## src/rtl/window_peak_tracker_pkg.sv

```systemverilog
// Shared types and defaults for the windowed max/min tracker.
package window_peak_pkg;

  localparam int unsigned DEF_WIDTH  = 16;
  localparam int unsigned DEF_WINDOW = 8;
  localparam int unsigned COUNT_W    = 16;

  typedef enum logic [1:0] {
    FIRST = 2'd0,
    ACCUM = 2'd1,
    HOLD  = 2'd2
  } state_e;

endpackage

```

## src/rtl/window_peak_tracker_if.sv

```systemverilog
// Sample-in / result-out handshake bundle for window_peak_tracker.
interface window_peak_tracker_if #(
  parameter int unsigned WIDTH = window_peak_pkg::DEF_WIDTH
);

  logic                                sample_valid;
  logic [WIDTH-1:0]                    sample_data;
  logic                                sample_ready;
  logic                                result_valid;
  logic                                result_ready;
  logic [WIDTH-1:0]                    result_max;
  logic [WIDTH-1:0]                    result_min;
  logic                                result_all_eq;
  logic [window_peak_pkg::COUNT_W-1:0] sample_count;

  modport master (
    output sample_valid, sample_data, result_ready,
    input  sample_ready, result_valid, result_max, result_min,
           result_all_eq, sample_count
  );

  modport slave (
    input  sample_valid, sample_data, result_ready,
    output sample_ready, result_valid, result_max, result_min,
           result_all_eq, sample_count
  );

endinterface

```

## src/rtl/window_peak_tracker_mag_compare16.sv

```systemverilog
// Combinational unsigned magnitude compare, width set by parameter.
module mag_compare16 #(
  parameter int unsigned WIDTH = 16
) (
  input  logic [WIDTH-1:0] a_i,
  input  logic [WIDTH-1:0] b_i,
  output logic             gt_o,
  output logic             lt_o,
  output logic             eq_o
);

  always_comb begin
    gt_o = (a_i > b_i);
    lt_o = (a_i < b_i);
    eq_o = (a_i == b_i);
  end

endmodule

```

## src/rtl/window_peak_tracker.sv

```systemverilog
// Tracks running max/min over WINDOW accepted samples and presents the
// result on a held valid/ready port.
module window_peak_tracker
  import window_peak_pkg::*;
#(
  parameter int unsigned WIDTH  = DEF_WIDTH,
  parameter int unsigned WINDOW = DEF_WINDOW
) (
  input  logic                 clk,
  input  logic                 rst,
  window_peak_tracker_if.slave bus
);

  state_e             state_q, state_d;
  logic [WIDTH-1:0]   run_max_q, run_min_q;
  logic [WIDTH-1:0]   res_max_q, res_min_q;
  logic               res_eq_q, res_valid_q;
  logic [COUNT_W-1:0] count_q;

  logic               sample_ready;
  logic               accept;
  logic               max_gt, min_lt;
  logic               max_lt_unused, max_eq_unused, min_gt_unused, min_eq_unused;
  logic [WIDTH-1:0]   upd_max, upd_min;
  logic               last_sample;

  mag_compare16 #(.WIDTH(WIDTH)) u_cmp_max (
    .a_i  (bus.sample_data),
    .b_i  (run_max_q),
    .gt_o (max_gt),
    .lt_o (max_lt_unused),
    .eq_o (max_eq_unused)
  );

  mag_compare16 #(.WIDTH(WIDTH)) u_cmp_min (
    .a_i  (bus.sample_data),
    .b_i  (run_min_q),
    .gt_o (min_gt_unused),
    .lt_o (min_lt),
    .eq_o (min_eq_unused)
  );

  always_comb begin
    sample_ready = (state_q != HOLD);
    accept       = bus.sample_valid && sample_ready;
    upd_max      = max_gt ? bus.sample_data : run_max_q;
    upd_min      = min_lt ? bus.sample_data : run_min_q;
    last_sample  = (count_q == COUNT_W'(WINDOW - 1));
    state_d      = state_q;
    case (state_q)
      FIRST:   if (accept) state_d = ACCUM;
      ACCUM:   if (accept && last_sample) state_d = HOLD;
      HOLD:    if (bus.result_ready) state_d = FIRST;
      default: state_d = FIRST;
    endcase
  end

  always_ff @(posedge clk) begin
    if (rst) begin
      state_q     <= FIRST;
      run_max_q   <= '0;
      run_min_q   <= '0;
      res_max_q   <= '0;
      res_min_q   <= '0;
      res_eq_q    <= 1'b0;
      res_valid_q <= 1'b0;
      count_q     <= '0;
    end else begin
      state_q <= state_d;
      case (state_q)
        FIRST: if (accept) begin
          run_max_q <= bus.sample_data;
          run_min_q <= bus.sample_data;
          count_q   <= COUNT_W'(1);
        end
        ACCUM: if (accept) begin
          run_max_q <= upd_max;
          run_min_q <= upd_min;
          count_q   <= count_q + 1'b1;
          // Result is taken from the values including this final sample.
          if (last_sample) begin
            res_max_q   <= upd_max;
            res_min_q   <= upd_min;
            res_eq_q    <= (upd_max == upd_min);
            res_valid_q <= 1'b1;
          end
        end
        HOLD: if (bus.result_ready) begin
          res_valid_q <= 1'b0;
          count_q     <= '0;
        end
        default: ;
      endcase
    end
  end

  assign bus.sample_ready  = sample_ready;
  assign bus.result_valid  = res_valid_q;
  assign bus.result_max    = res_max_q;
  assign bus.result_min    = res_min_q;
  assign bus.result_all_eq = res_eq_q;
  assign bus.sample_count  = count_q;

endmodule

```

## src/flat_wrapper.sv

```systemverilog
// flat-port wrapper written by rule: the top's interface ports become plain ports
module window_peak_tracker_flat import window_peak_pkg::*;
#(
  parameter int unsigned WIDTH  = DEF_WIDTH,
  parameter int unsigned WINDOW = DEF_WINDOW
)
  (clk, rst, bus_sample_valid, bus_sample_data, bus_result_ready, bus_sample_ready, bus_result_valid, bus_result_max, bus_result_min, bus_result_all_eq, bus_sample_count);
  window_peak_tracker_if #(.WIDTH(WIDTH)) bus_i ();
  input  logic clk;
  input  logic rst;
  input wire logic [$bits(bus_i.sample_valid)-1:0] bus_sample_valid;
  input wire logic [$bits(bus_i.sample_data)-1:0] bus_sample_data;
  input wire logic [$bits(bus_i.result_ready)-1:0] bus_result_ready;
  output wire logic [$bits(bus_i.sample_ready)-1:0] bus_sample_ready;
  output wire logic [$bits(bus_i.result_valid)-1:0] bus_result_valid;
  output wire logic [$bits(bus_i.result_max)-1:0] bus_result_max;
  output wire logic [$bits(bus_i.result_min)-1:0] bus_result_min;
  output wire logic [$bits(bus_i.result_all_eq)-1:0] bus_result_all_eq;
  output wire logic [$bits(bus_i.sample_count)-1:0] bus_sample_count;
  assign bus_i.sample_valid = bus_sample_valid;
  assign bus_i.sample_data = bus_sample_data;
  assign bus_i.result_ready = bus_result_ready;
  assign bus_sample_ready = bus_i.sample_ready;
  assign bus_result_valid = bus_i.result_valid;
  assign bus_result_max = bus_i.result_max;
  assign bus_result_min = bus_i.result_min;
  assign bus_result_all_eq = bus_i.result_all_eq;
  assign bus_sample_count = bus_i.sample_count;
  window_peak_tracker #(.WIDTH(WIDTH), .WINDOW(WINDOW)) u_core (.clk(clk), .rst(rst), .bus(bus_i));
endmodule
```

## config.mk

```make
export PLATFORM = asap7
export DESIGN_NAME = window_peak_tracker_flat
export DESIGN_NICKNAME = d
export VERILOG_FILES = /design/src/rtl/window_peak_tracker_pkg.sv /design/src/rtl/window_peak_tracker_if.sv /design/src/rtl/window_peak_tracker_mag_compare16.sv /design/src/rtl/window_peak_tracker.sv /design/src/flat_wrapper.sv
export SDC_FILE = /design/constraint.sdc
export NUM_CORES = 1
export LEC_CHECK = 0
export ABC_AREA = 1
export BUFFER_PORTS_ARGS = -buffer_cell BUFx2_ASAP7_75t_R
export CAP_MARGIN = 5
export CORE_ASPECT_RATIO = 1.4
export CORE_UTILIZATION = 31
export CORNER = WC
export DETAILED_ROUTE_END_ITERATION = 16
export HOLD_SLACK_MARGIN = 3.0
export PLACE_DENSITY_LB_ADDON = 0.15
export SYNTH_ARGS = -nofsm -noshare
export SYNTH_HDL_FRONTEND = slang
export SYNTH_SLANG_ARGS = --single-unit
```

## constraint.sdc

```tcl
# times in ps, capacitances in fF
create_clock -name clk -period 1135 [get_ports clk]
set_input_delay 283.75 -clock clk [delete_from_list [all_inputs] [get_ports clk]]
set_output_delay 283.75 -clock clk [all_outputs]
set_load 2 [all_outputs]
```

==> reports/results.tsv, run 1 <==
metric	value	unit
cts_made_buffers	9	
cts_hold_buf	0	
drive_gt1_share	28.3	%
drv_cap	0	
yosysWarningCount	1	
grt_pass1_vias	6505	
syn_area	94.2	um2
die_x	16.7	um
rows	76	
syn_inst	821	
status	finished clean	
ys_async_sr_fraction	0	%
reg2reg_from	u_core.run_min_q[13]	
worst_pin_slew	246	ps
syn_to_final_growth	8.33	%
final_common_cell	NOR2x1	
fin_worst_skew	7.25	ps
final_nets	878	
crit_path_end_kind	register	
powerDensity	1770	nW/um2
drtIter0Drc	49	
die_area	379	um2
tns	0	ps
p_leak	1170	nW
slew_violations	0	
clock_path_buffers	2	
period_share	73.8	%
fin_crit	837	ps
crit_arrival	913	ps
max_freq	1.19	GHz
cp.required	1211	ps
core-area	301	um2
path_class	in -> reg	
slew_headroom	23.1	%
cts_tree	built	
grt.overflow.total	0	
vias_per_cell	6.57	
dr.pass1.iters	3	
diodes	0	
path_clk_slew	41	ps
place_congestion	0.544	
start_util	31.3	%
start_kind	primary input	
setup_violations	0	
min_path_cells	2	
vias	6669	
peakVddDrop	0.483	mV
holdWs	93.5	ps
cts_resized	0	
grt_max_degree	37	
final_cell_mix	131 x NOR2x1, 121 x INVx1, 92 x NAND2x1, 85 x BUFx2, 84 x DFFHQNx1	
wl_m4	122	um
syn_avg_cell_area	0.115	um2
cts_post_setup_buffers_inserted	0	
synth_cell_type_count	30	
route.m3.wl	1260	um
cts_root_buffer	BUFx4	
min_path_type	reg -> reg	
rsz0062_at_grt	false	
ys_seq_area_share	26.0	%
reg2reg_setup_slack	406	ps
holdCritStartpoint	u_core.bus.sample_count[14]	
ant_nets	0	
synth_nets	841	
cts_sinks	84	
grt_pass1_wl	3580	um
p_total	0.181	mW
wl_per_cell	2.30	um
synth-seq-cells	84	
r2r_cells	15	
io-pin-count	71	
dp_hpwl	1750	um
r2r-end	u_core.bus.result_all_eq	
routed_wl	2330	um
cts_max_level	3	
critPathMaxFanout	14	
final_hold_viol_count	0	
drc	0	
grtUsageTotal	7.71	%
die_y	22.6	um
port_buffers	70	
worstSkewPairLatency	101	ps
hold_end	u_core.bus.sample_count[15]	
m2Wirelength	895	um
synth-main-ff-cell	DFFHQNx1	
## state kept, by name, indices dropped and copies added, names as in the netlist
signal                    count
u_core.bus.result_valid       1
u_core.bus.result_all_eq      1
u_core.state_q                2
u_core.bus.sample_count      16
u_core.run_max_q             16
u_core.run_min_q             16
u_core.bus.result_min        16
u_core.bus.result_max        16
## cell usage after synthesis (2+ instances only)
library cell	count	area share, %
INVx1	123	5.7
DFFHQNx1	84	26
BUFx2	50	3.9
NOR2x1	131	12
OA211x2	3	0.37
OAI21x1	45	5.6
NAND2x1	92	8.5
NAND3x1	4	0.68
OR3x1	5	0.46
NOR3x1	3	0.51
AO21x1	14	1.3
AND2x2	22	2.0
MAJx2	6	0.84
BUFx4f	2	0.25
XOR2x2	21	3.6
AOI221x1	30	6.5
NAND2x2	2	0.31
AND3x1	13	1.2
AOI21x1	60	7.4
OR4x1	4	0.43
BUFx6f	2	0.31
AOI22x1	8	1.2
BUFx3	4	0.37
XNOR2x2	3	0.51
OA21x2	83	9.0
OR5x1	3	0.37
## layer usage
layer  share of wire, %  track usage [%]  vias up
M2                   38             15.3     3734
M4                  5.2             2.24       43
M3                   54             17.3      168
M1                    -                -     2724
M6                    0                0        0
M5                  2.3             2.28        0
M7                    0                0        -
## how the worst max path moves through the flow
stage | start | to | cells after the start
finish | bus_sample_data[14] | u_core.bus.result_all_eq | 17
global route | bus_sample_data[14] | u_core.bus.result_all_eq | 17
CTS | bus_sample_data[14] | u_core.bus.result_all_eq | 17
detailed placement | bus_sample_data[14] | u_core.bus.result_all_eq | 17
global placement | bus_sample_data[14] | u_core.bus.result_all_eq | 17
floorplan | bus_sample_data[12] | u_core.bus.result_all_eq | 16
## power by group
part	leakage, nW	internal [mW]	switching (mW)
logic	918	0.0215	0.0370
clock network	29.9	0.0202	0.0254
registers	222	0.0712	0.00419
## final cells by class
cell class,instances,area [um2]
repair buffers,84,6.14
inverters,124,5.47
well taps,152,4.43
flip-flops and latches,84,24.5
clock buffers,14,1.59
fillers,1564,199
multi-input cells,555,59.7
clock inverters,2,0.175
## cells by family after synthesis
kind of cell / Yosys count / share of synthesized area [%]
flip-flops: 84 / 26.0
XOR/XNOR: 24 / 4.09
buffers and inverters: 182 / 10.6
AND/OR/NAND/NOR: 281 / 26.9
AO/OA/AOI/OAI: 244 / 31.6
adder cells (fa/ha/maj): 6 / 0.836
## metrics by stage
stage | instance area [um2] | utilization (%) | cells | setup WS (ps)
finish | 102 | 33.9 | 1015 | 298
global route | 102 | 33.9 | 1015 | 277
CTS | 102 | 33.9 | 1015 | 297
detailed placement | 100 | 33.3 | 999 | 190
global placement | 100 | 33.3 | 999 | 193
floorplan | 94.2 | - | 821 | 355
## worst max-delay path: stages
cell     delay [ps]
BUFx2            44
XOR2x2           64
NAND2x2          16
INVx1            20
NAND2x1          17
NOR2x1           28
INVx1            21
OAI21x1         113
BUFx3            98
NOR2x1           32
NOR2x1           38
OAI21x1          28
AOI22x1          31
NAND2x1          20
NOR2x1           20
NAND2x1          17
AOI21x1          17
Note: power is estimated with default switching activity, not from simulation.
==> inputs of run 2 (changes only) <==
==> constraint.sdc (replaced) <==
# times in ps, capacitances in fF
create_clock -name clk -period 690 [get_ports clk]
set_input_delay 172.5 -clock clk [delete_from_list [all_inputs] [get_ports clk]]
set_output_delay 172.5 -clock clk [all_outputs]
set_load 2 [all_outputs]
==> reports/results.tsv, run 2 (same netlist as run 1, synthesis figures left out) <==
metric	value	unit
status	finished clean	
holdCritStartpoint	u_core.bus.sample_count[4]	
p_leak	1260	nW
p_int	0.185	mW
routed_wl	2390	um
min_path_type	reg -> reg	
switchingPower	0.112	mW
tns	0	ps
grt.overflow.total	0	
syn_to_final_growth	13.0	%
crit_path_end_kind	register	
setup_violations	0	
place_congestion	0.568	
place_inst	1050	
hold_end	u_core.bus.sample_count[4]	
port_buffers	70	
diodes	0	
dr.pass1.iters	3	
cts_tree	built	
reg2reg_setup_slack	95	ps
final_core_util	35.3	%
fin_worst_skew	6.77	ps
vias_per_cell	6.45	
critPathMaxFanout	16	
drc	0	
stdcell_area	106	um2
max_freq	1.68	GHz
drtIter0Drc	88	
grt_pass1_vias	6585	
place_worst_setup_slack	-3.90	ps
fin_cells	1066	
rows	76	
ant_nets	0	
fin_crit	595	ps
drv_cap	0	
comb_power_share	36.0	%
slew_headroom	29.8	%
worstSkewPairLatency	101	ps
clock_power_share	22.3	%
p_total	0.298	mW
peakVddDrop	0.862	mV
crit_arrival	671	ps
vias	6872	
period_share	86.2	%
fin_ws	94.9	ps
nFillCells	1595	
powerDensity	2800	nW/um2
path_buf_inv	2	
start_util	31.3	%
rsz0062_at_grt	false	
cts_post_setup_buffers_inserted	0	
r2r-end	u_core.bus.result_all_eq	
final_hold_viol_count	0	
cp_slowest_cell	DFFHQNx1	
r2r_cells	16	
min_path_cells	2	
cts_hold_buf	0	
cts_made_buffers	9	
cts_sinks	84	
grtUsageTotal	7.85	%
cts_resized	0	
path_class	reg -> reg	
slowest_delay	117	ps
cts_root_buffer	BUFx4	
path_cells	XOR2x2 > NAND2x1 > NOR2x1 > NAND2x1 > BUFx3 > AOI21x1 > OAI21x1 > BUFx6f > NOR2x1 > NOR2x1 > NAND2x1 > AOI21x1 > NAND2x1 > NOR2x1 > NAND2x1 > AOI21x1	
die_x	16.7	um
wl_per_cell	2.25	um
holdWs	98.2	ps
clock_path_buffers	2	
start_kind	register	
grt_pass1_wl	3620	um
seqPwrFrac	41.7	%
critPathTopFamily	simple AND/OR/NAND/NOR gates	
cp.required	766	ps
final_cell_mix	131 x NOR2x1, 121 x INVx1, 121 x BUFx2, 92 x NAND2x1, 84 x DFFHQNx1	
io-pin-count	71	
dp_hpwl	1830	um
cp_common_cell	NAND2x1	
slew_violations	0	
path_clk_slew	40	ps
core-area	301	um2
placed_area	105	um2
reg2reg_from	u_core.run_max_q[14]	
final_common_cell	NOR2x1	
sw_frac_of_total	37.7	%
grt_max_degree	39	
die_area	379	um2
final_nets	929	
die_y	22.6	um
cts_max_level	3	
drive_gt1_share	32.3	%
worst_pin_slew	225	ps
[run 2: cell types whose count changed in the layout (fill, tap and decap cells not counted), sizes merged]
| cell | delta |
|---|---|
| INV | +1 |
| BUF | +50 |
[run 2: how the worst max path moves through the flow]
stage	start	endpoint	slack [ps]	cells past startpoint
after floorplan	bus_sample_data[12]	u_core.bus.result_all_eq	21	16
after global placement	bus_sample_data[7]	u_core.bus.result_all_eq	-10	16
after detailed placement	bus_sample_data[7]	u_core.bus.result_all_eq	-4	16
after CTS	u_core.run_max_q[14]	u_core.bus.result_all_eq	94	16
after global routing	u_core.run_max_q[14]	u_core.bus.result_all_eq	69	16
final	u_core.run_max_q[14]	u_core.bus.result_all_eq	95	16
[run 2: layer usage]
metal	routed length [um]	vias to the layer above	global-route usage [%]	share of wire (%)
M7	0	-	0	0
M3	1290	213	17.6	54
M6	0	0	0	0
M1	-	2826	-	-
M2	913	3790	15.9	38
M4	139	43	2.17	5.8
M5	50	0	2.15	2.1
[run 2: power groups by stage]
stage               registers [mW]  logic (mW)  clock network (mW)
finish                       0.124       0.107              0.0666
global route                 0.125       0.114              0.0723
CTS                          0.124       0.109              0.0684
detailed placement           0.129       0.108                   0
global placement             0.129       0.108                   0
floorplan                    0.127      0.0886                   0
[run 2: cell type report]
type,count,area (um2),share of cell area (%)
timing repair buffer,135,10.9,10.2
inverter,124,5.47,5.13
clock inverter,3,0.277,0.260
multi-input combinational,555,59.7,56.1
clock buffer,13,1.21,1.14
tap,152,4.43,4.16
sequential,84,24.5,23.0
[run 2: tightest hold or removal path, stage by stage (launching register included)]
cell,delay (ps)
DFFHQNx1,84
NAND2x1,16
AND3x1,24
